### config.mk
export PLATFORM = asap7
export DESIGN_NAME = data_pack
export DESIGN_NICKNAME = d
export VERILOG_FILES = /design/src/rtl/data_compress_pkg.sv /design/src/rtl/data_pack_lane_popcount.sv /design/src/rtl/data_pack.sv
export SDC_FILE = /design/constraint.sdc
export NUM_CORES = 2
export LEC_CHECK = 0
export BUFFER_PORTS_ARGS = -buffer_cell BUFx2_ASAP7_75t_R
export CAP_MARGIN = 5
export CORE_MARGIN = 2
export CORE_UTILIZATION = 45
export CORNER = TC
export DETAILED_ROUTE_END_ITERATION = 16
export PLACE_DENSITY = 0.65
export SLEW_MARGIN = 10
export SYNTH_ARGS = -nofsm -noshare
export SYNTH_HDL_FRONTEND = slang
export SYNTH_SLANG_ARGS = --single-unit
### constraint.sdc
# times in ps, capacitances in fF
create_clock -name clk -period 970 [get_ports clk]
set_input_delay 97 -clock clk [delete_from_list [all_inputs] [get_ports clk]]
set_output_delay 97 -clock clk [all_outputs]
set_load 1 [all_outputs]
### src/rtl/data_compress_pkg.sv
// data_compress_pkg: definitions shared by data_compress and data_pack.
//   DEF_DW / DEF_N : default lane width and lanes per beat
//   occ_t          : buffer occupancy count for the default N (0..2N)
//   pack_state_t   : data_pack control states
package data_compress_pkg;

  localparam int unsigned DEF_DW = 32;
  localparam int unsigned DEF_N  = 8;
  localparam int unsigned OCC_W  = $clog2(2 * DEF_N + 1);

  typedef logic [OCC_W-1:0] occ_t;

  typedef enum logic {
    FILL  = 1'b0,
    FLUSH = 1'b1
  } pack_state_t;

endpackage

### src/rtl/data_pack_lane_popcount.sv
// lane_popcount: counts the set bits of an N-bit lane-valid vector.
// Purely combinational.
//   valid_i : per-lane valid flags
//   cnt_o   : number of set flags (0..N)
module lane_popcount
  import data_compress_pkg::*;
#(
  parameter int unsigned N  = DEF_N,
  parameter int unsigned CW = $clog2(N + 1)
) (
  input  logic [N-1:0]  valid_i,
  output logic [CW-1:0] cnt_o
);

  always_comb begin
    cnt_o = '0;
    for (int unsigned k = 0; k < N; k++) begin
      cnt_o = cnt_o + CW'(valid_i[k]);
    end
  end

endmodule

### src/rtl/data_pack.sv
// data_pack: packs variable-count compacted lanes (0..N per cycle, from lane 0)
// into dense N-lane output beats through a 2N-entry buffer. A flush request
// drains a trailing partial beat, marked by o_keep.
//   clk, rst_n : clock, asynchronous active-low reset
//   i_valid    : per-lane input valid (thermometer from lane 0)
//   i_data     : input lanes
//   i_ready    : input accepted this cycle (registers only)
//   i_flush    : request to emit any residual partial beat
//   o_valid    : output beat valid
//   o_ready    : downstream accepts beat
//   o_data     : output beat, lane 0 oldest
//   o_keep     : per-lane valid of the output beat
// Optional: define DATA_PACK_ASSERT_EN to compile simulation assertions.
module data_pack
  import data_compress_pkg::*;
#(
  parameter int unsigned DW = DEF_DW,
  parameter int unsigned N  = DEF_N
) (
  input  logic          clk,
  input  logic          rst_n,
  input  logic [N-1:0]  i_valid,
  input  logic [DW-1:0] i_data [N-1:0],
  output logic          i_ready,
  input  logic          i_flush,
  output logic          o_valid,
  input  logic          o_ready,
  output logic [DW-1:0] o_data [N-1:0],
  output logic [N-1:0]  o_keep
);

  localparam int unsigned OW = $clog2(2 * N + 1);
  localparam int unsigned CW = $clog2(N + 1);
  localparam int unsigned IW = (N > 1) ? $clog2(N) : 1;

  logic [DW-1:0] buf_q [2*N];
  logic [DW-1:0] buf_d [2*N];
  logic [OW-1:0] occ_q, occ_d;
  pack_state_t   state_q, state_d;

  logic [CW-1:0] cnt;
  logic          accept, drain;
  logic [OW-1:0] drained, base;
  int unsigned   occ_u, base_u, cnt_u;
  logic [IW-1:0] lane;

  lane_popcount #(.N(N), .CW(CW)) u_popcount (
    .valid_i (i_valid),
    .cnt_o   (cnt)
  );

  assign occ_u   = 32'(occ_q);
  assign i_ready = (state_q == FILL) && (occ_u <= N);
  assign o_valid = (state_q == FILL) ? (occ_u >= N) : (occ_q != '0);
  assign accept  = i_ready && (cnt != '0);
  assign drain   = o_valid && o_ready;
  assign drained = drain ? ((occ_u >= N) ? OW'(N) : occ_q) : '0;
  assign base    = occ_q - drained;
  assign base_u  = 32'(base);
  assign cnt_u   = 32'(cnt);

  // Entries at or above occ are always zero, so masking only matters for a
  // flush beat; it is kept explicit so a partial beat never exposes stale data.
  always_comb begin
    o_keep = '0;
    for (int unsigned i = 0; i < N; i++) begin
      o_keep[i] = o_valid && (i < occ_u);
      o_data[i] = ((state_q == FLUSH) && (i >= occ_u)) ? '0 : buf_q[i];
    end
  end

  // Shift first, then append after the surviving entries so a same-cycle
  // drain and accept land new lanes at the post-drain base.
  always_comb begin
    lane = '0;
    for (int unsigned i = 0; i < N; i++) begin
      buf_d[i] = drain ? buf_q[i+N] : buf_q[i];
    end
    for (int unsigned i = N; i < 2 * N; i++) begin
      buf_d[i] = drain ? '0 : buf_q[i];
    end
    for (int unsigned i = 0; i < 2 * N; i++) begin
      if (accept && (i >= base_u) && (i < base_u + cnt_u)) begin
        lane     = IW'(i - base_u);
        buf_d[i] = i_data[lane];
      end
    end
    occ_d = accept ? (base + OW'(cnt)) : base;
  end

  always_comb begin
    state_d = state_q;
    case (state_q)
      FILL:    if (i_flush) state_d = FLUSH;
      FLUSH:   if (occ_d == '0) state_d = FILL;
      default: state_d = FILL;
    endcase
  end

  always_ff @(posedge clk or negedge rst_n) begin
    if (!rst_n) begin
      for (int unsigned i = 0; i < 2 * N; i++) buf_q[i] <= '0;
      occ_q   <= '0;
      state_q <= FILL;
    end else begin
      for (int unsigned i = 0; i < 2 * N; i++) buf_q[i] <= buf_d[i];
      occ_q   <= occ_d;
      state_q <= state_d;
    end
  end

`ifdef DATA_PACK_ASSERT_EN
  logic [N*DW-1:0] o_data_flat;

  always_comb begin
    o_data_flat = '0;
    for (int unsigned k = 0; k < N; k++) o_data_flat[k*DW +: DW] = o_data[k];
  end

  a_thermometer: assert property (@(posedge clk) disable iff (!rst_n)
    (i_valid != '0) |-> ((i_valid & (i_valid + N'(1))) == '0));

  a_occ_bound: assert property (@(posedge clk) disable iff (!rst_n)
    occ_u <= 2 * N);

  a_out_stable: assert property (@(posedge clk) disable iff (!rst_n)
    (o_valid && !o_ready) |=> ($stable(o_data_flat) && $stable(o_keep)));

  a_no_accept: assert property (@(posedge clk) disable iff (!rst_n)
    (!i_ready) |=> (occ_q <= $past(occ_q)));
`else
`endif

endmodule

# == Yosys cells after proc, flatten, opt, wreduce, memory -nomap -nowiden ==
# Cells that the tools add are included.
# totals
ramBits,0
regBits,518
memories,0
latch_bits,0
inputBits,268
romBits,0
# classes
muxes,72
eq_ne,0
multipliers,0
div_mod_pow,0
add_sub_neg,26
n_shift,0
order_cmp,66
bitwise_logic,1
reduce_logical,70
# ops
operator,count
two-way mux 32 bit,49
binary-select mux 32 bit (select 3 bit),16
< comparator 4 x 32 -> 1 bit (first input constant),7
< comparator 3 x 32 -> 1 bit (first input constant),4
< comparator 1 x 32 -> 1 bit (first input constant),2
< comparator 2 x 32 -> 1 bit (first input constant),2
< comparator 3 x 4 -> 1 bit (second input constant),16
logical AND 1 bit,51
greater-or-equal comparator 3 x 5 -> 1 bit (first input constant),8
greater-or-equal comparator 4 x 5 -> 1 bit (first input constant),8
nonzero test 2 bit,16
adder 4 x 1 -> 4 bit,6
subtractor 3 bit (first input constant),8
greater-or-equal comparator 1 x 5 -> 1 bit (first input constant),4
greater-or-equal comparator 2 x 5 -> 1 bit (first input constant),4
< comparator 3 x 5 -> 1 bit (first input constant),4
two-way mux 5 bit,3
subtractor 1 x 3 -> 3 bit (first input constant),4
subtractor 2 x 3 -> 3 bit (first input constant),4
< comparator 1 x 5 -> 1 bit (first input constant),2
< comparator 2 x 5 -> 1 bit (first input constant),2
adder 5 x 4 -> 6 bit,1
< comparator 4 x 6 -> 1 bit (first input constant),1
adder 5 x 4 -> 5 bit,1
10 further kinds,12

# == Longest topological paths before layout ==
# depth
ltp_word,13
ltp_mapped,19
ltp_nobuf,16

# == By module ==
# From an unflattened synthesis, not the netlist that was laid out.
# unflattened
hier_cells,4561
area_unflattened_um2,584.104
# modules_own_cells
mod,area_each_um2,instances,cells_per_inst
data_pack,581.961,1,4540
lane_popcount,2.143,1,21

# == Worst setup path after synthesis ==
# Ideal clock, no wire load.
# synth_path
path_kind,in2reg
start,input i_valid[1]
end,register buf_q[246] in the netlist's numbering
setup_slack_ps,166.8
n_path_buf,1
t_required_ps,942.2
cell_stages,17
arrival_ps,775.3
setup_time_ps,27.8
cell_sequence,INVx1 FAx1 XNOR2x2 FAx1 INVx1 FAx1 XNOR2x2 OR3x1 NAND2x1 FAx1 INVx1 OA31x2 OR3x1 AND4x1 AOI221x1 BUFx6f OAI22x1
# synth_via
elab_chain_len,12
elab_cells_between_ends,15
# synth_rtl
element,line_no,source
"start, declared",data_pack.sv:22,"input logic [N-1:0] i_valid,"
adder 1 x 1 -> 2 bit *,data_pack_lane_popcount.sv:18,cnt_o = cnt_o + CW'(valid_i[k]);
adder 4 x 1 -> 4 bit * (6 in series),data_pack_lane_popcount.sv:18,
"parallel branches: the longest is 3 deep, another holds < comparator 4 x 32 -> 1 bit",-,
logical AND 1 bit *,data_pack.sv:83,if (accept && (i >= base_u) && (i < base_u + cnt_u)) begin
two-way mux 32 bit / nonzero test 2 bit (equally long branches),-,
"end, declared",data_pack.sv:36,logic [DW-1:0] buf_q [2*N];
# Mark *: on every way between the ends.
# A chain may end at the register's enable or synchronous reset.

# == Final worst setup path ==
# layout_path
start,input i_valid[1]
end,register buf_q[363] in the netlist's numbering
# layout_via
elab_chain_len,12
elab_cells_between_ends,15
# layout_rtl
element,line_no
adder 1 x 1 -> 2 bit *,data_pack_lane_popcount.sv:18
adder 4 x 1 -> 4 bit * (6 in series),data_pack_lane_popcount.sv:18
"parallel branches: the longest is 3 deep, another holds < comparator 3 x 32 -> 1 bit",-
logical AND 1 bit *,data_pack.sv:83
two-way mux 32 bit / nonzero test 2 bit (equally long branches),-
# Marked as above.

==> reports/results.tsv <==
metric	value	unit
outcome	finished with violations	
failing checks	slew limit	
Final Hold Fails	0	
Crit path required time	1045	ps
Routed Antenna Nets	0	
FF-to-FF Start	occ_q[1]	
Final Wtd Congestion	0.647	
core area	1460	um^2
most common cell in the netlist	NAND2x1	
CTS Buf Count	34	
ys async rst share	1.00	
Ports	534	
Row Count	141	
Crit Path Max Fanout	19	
fin util	0.495	
routed wire length	25900	um
register area share after synthesis	0.295	
Die Wd	42.5	um
Fill cells	7914	
placed cell count	6124	
clk_skew	10.7	ps
Power Density	9420	nW/um^2
PostCTS Resize Cnt	0	
Tot GR Track Use	0.163	
Die Ht	42.5	um
Cell Area, Synth	666	um^2
htree depth	2	
HP Class	input port to asynchronous set/reset pin	
Syn Inst Count	5176	
CP Capture Type	flop	
Primary FF master, synth	DFFASRHQNx1	
Worst-path clk slew	19	ps
final global-route overflow total	0	
Yosys warning count	1	
non-filler cells, final	6186	
final worst path period need	857	ps
CTS tree	done	
worst skew pair latency	100	ps
max-slew violations	39	
Worst Max-Slew Pin Slew	346	ps
peak supply drop	7.57	mV
vias in the first global route	47700	
total number of vias	59200	
Die Area	1800	um^2
Max Root-Sink Buffers	3	
Unique masters post-synth	44	
DRT Pass-1 Iters	5	
port buffer count	533	
nets	6084	
largest area contributor in the netlist	DFFASRHQNx1	
diode count	0	
switch share	0.531	
Rel. slew slack	-0.0813	
Setup CP Type	input port to flop	
sequential share of power	0.181	
setup TNS	0	ps
Worst Setup Start Kind	input port	
fmax	1.17	GHz
# hold bufs at CTS	1	
DRC errors left	0	
Initial Utilization	0.456	
Clock power frac	0.079	
Critical R2R Capture	buf_q[363]	
RSZ-0062 raised after global routing	false	
fraction of layout cells with a size suffix above 1	0.266	
via/cell ratio	9.58	
Worst Path Arrival	932	ps
CTS root buffer	BUFx8	
Area contributors post-synth	DFFASRHQNx1 29%, NAND2x1 9.4%, AOI221x1 5.9%	
routed len/inst	4.19	um
Detailed Place HPWL	19100	um
largest net degree at the start of global routing	191	
final setup vio count	0	
Static Leak	481	nW
Area growth syn-to-layout	8.60	%
combinational share of power	0.740	
Switch Pwr	0.00362	W
top cell type's share of synthesized area	0.295	
Max-cap violations	0	
first-pass GRT wire length	35000	um
synthesis-stage register bit count	518	
most frequent cells after synthesis	716 x NAND2x1, 528 x BUFx2, 518 x DFFASRHQNx1, 429 x AO21x1, 358 x NOR2x1	
FF-to-FF setup slack	221	ps
mean post-synth cell area	0.129	um^2
Reg2Reg Depth	11	
post-CTS setup buffer count	0	
Iter 0 DRT Violations	1888	
Tcrit/Tclk final	0.884	
# clock sinks	518	
Internal	0.00320	W
==> critical path: stages <==
cell and delay [ps]:
BUFx2 17, INVx1 14, FAx1 114, XNOR2x2 52
FAx1 76, INVx1 18, FAx1 32, XNOR2x2 45
OR3x1 38, NAND2x1 23, FAx1 36, INVx1 35
OA31x2 37, OR3x1 31, AND4x1 87, AO21x1 89
BUFx6f 48, AO21x1 24
==> flip-flops by register name, indices dropped and copies added, names as in the netlist <==
| signal | count |
|---|---|
| buf_q | 512 |
| occ_q | 5 |
| state_q | 1 |
==> cells by family (layout without fill, tap and decap cells) <==
group                    Yosys count  in the layout  synth area share
AO/OA/AOI/OAI                   1856           1856             0.353
AND/OR/NAND/NOR                 2018           2018             0.271
flip-flops                       518            518             0.295
XOR/XNOR                          13             13           0.00317
adder cells (fa/ha/maj)            4              4           0.00123
buffers and inverters            766            906            0.0771
other                              1            518         0.0000657
==> power by group through the flow <==
stage          clock [W]  sequential, W  combinational (W)
3_3_place_gp           0        0.00124            0.00490
3_5_place_dp           0        0.00123            0.00493
6_report        0.000539        0.00123            0.00504
5_1_grt         0.000554        0.00124            0.00518
4_1_cts         0.000536        0.00123            0.00494
2_1_floorplan          0        0.00114            0.00403
==> layout by cell type, fill, tap and decap left out, types with 3 or more instances in the layout <==
cell,netlist,final
AND2x2,193,193
AND3x1,346,346
AND4x1,35,35
AO211x2,35,35
AO21x1,429,426
AO21x2,0,3
AO221x1,98,98
AO31x2,22,22
AO32x1,18,17
AO33x2,32,32
AOI211x1,65,65
AOI21x1,245,245
AOI221x1,194,194
BUFx10,0,8
BUFx16f,0,30
BUFx2,528,532
BUFx24,0,4
BUFx3,31,90
BUFx6f,8,23
BUFx8,0,14
DFFASRHQNx1,518,518
FAx1,4,4
INVx1,193,192
INVx4,0,3
INVx5,1,4
NAND2x1,716,716
NAND3x1,34,34
NOR2x1,358,358
OA211x2,324,324
OA21x2,198,198
OA31x2,9,9
OAI21x1,119,119
OAI22x1,64,64
OR2x2,6,6
OR3x1,292,292
OR4x1,35,35
TIEHIx1,1,518
XNOR2x2,10,10
==> per-layer routing <==
metal  vias to the layer above  GRT usage  routed length, um
M1                       19400          -                  -
M6                           0   0.000771                 30
M4                         607     0.0960               5190
M3                        6352      0.295              11300
M5                          21     0.0466               1240
M7                           -          0                  0
M2                       32800      0.370               8230
==> cell type report <==
cell class	count	area (um^2)	area share
Clock buffer	47	12.7	0.0176
Clock inverter	10	1.57	0.00218
Inverter	195	8.65	0.0120
Multi-Input combinational cell	3891	418	0.578
Sequential cell	518	196	0.271
Tap cell	353	10.3	0.0142
Tie cell	518	22.7	0.0313
Timing Repair Buffer	654	52.8	0.0729
==> metrics by stage <==
step	area [um^2]	total power [W]	worst slack [ps]	hold slack (ps)
after floorplan	689	0.00517	167	54.3
after global placement	707	0.00614	45.2	56.5
after detailed placement	707	0.00616	33.6	56.2
after CTS	722	0.00670	137	14.8
after global routing	723	0.00697	98.3	12.0
final	723	0.00682	113	15.4
==> worst max-delay path by stage <==
| stage | start | endpoint | slack [ps] | depth (start not counted) |
|---|---|---|---|---|
| after detailed placement | i_valid[1] | buf_q[354] | 34 | 18 |
| after floorplan | i_valid[1] | buf_q[246] | 167 | 17 |
| after global placement | i_valid[1] | buf_q[356] | 45 | 18 |
| after CTS | i_valid[1] | buf_q[358] | 137 | 18 |
| after global routing | i_valid[1] | buf_q[327] | 98 | 19 |
| final | i_valid[1] | buf_q[363] | 113 | 18 |
No activity file was read; power rests on OpenSTA's default activity.
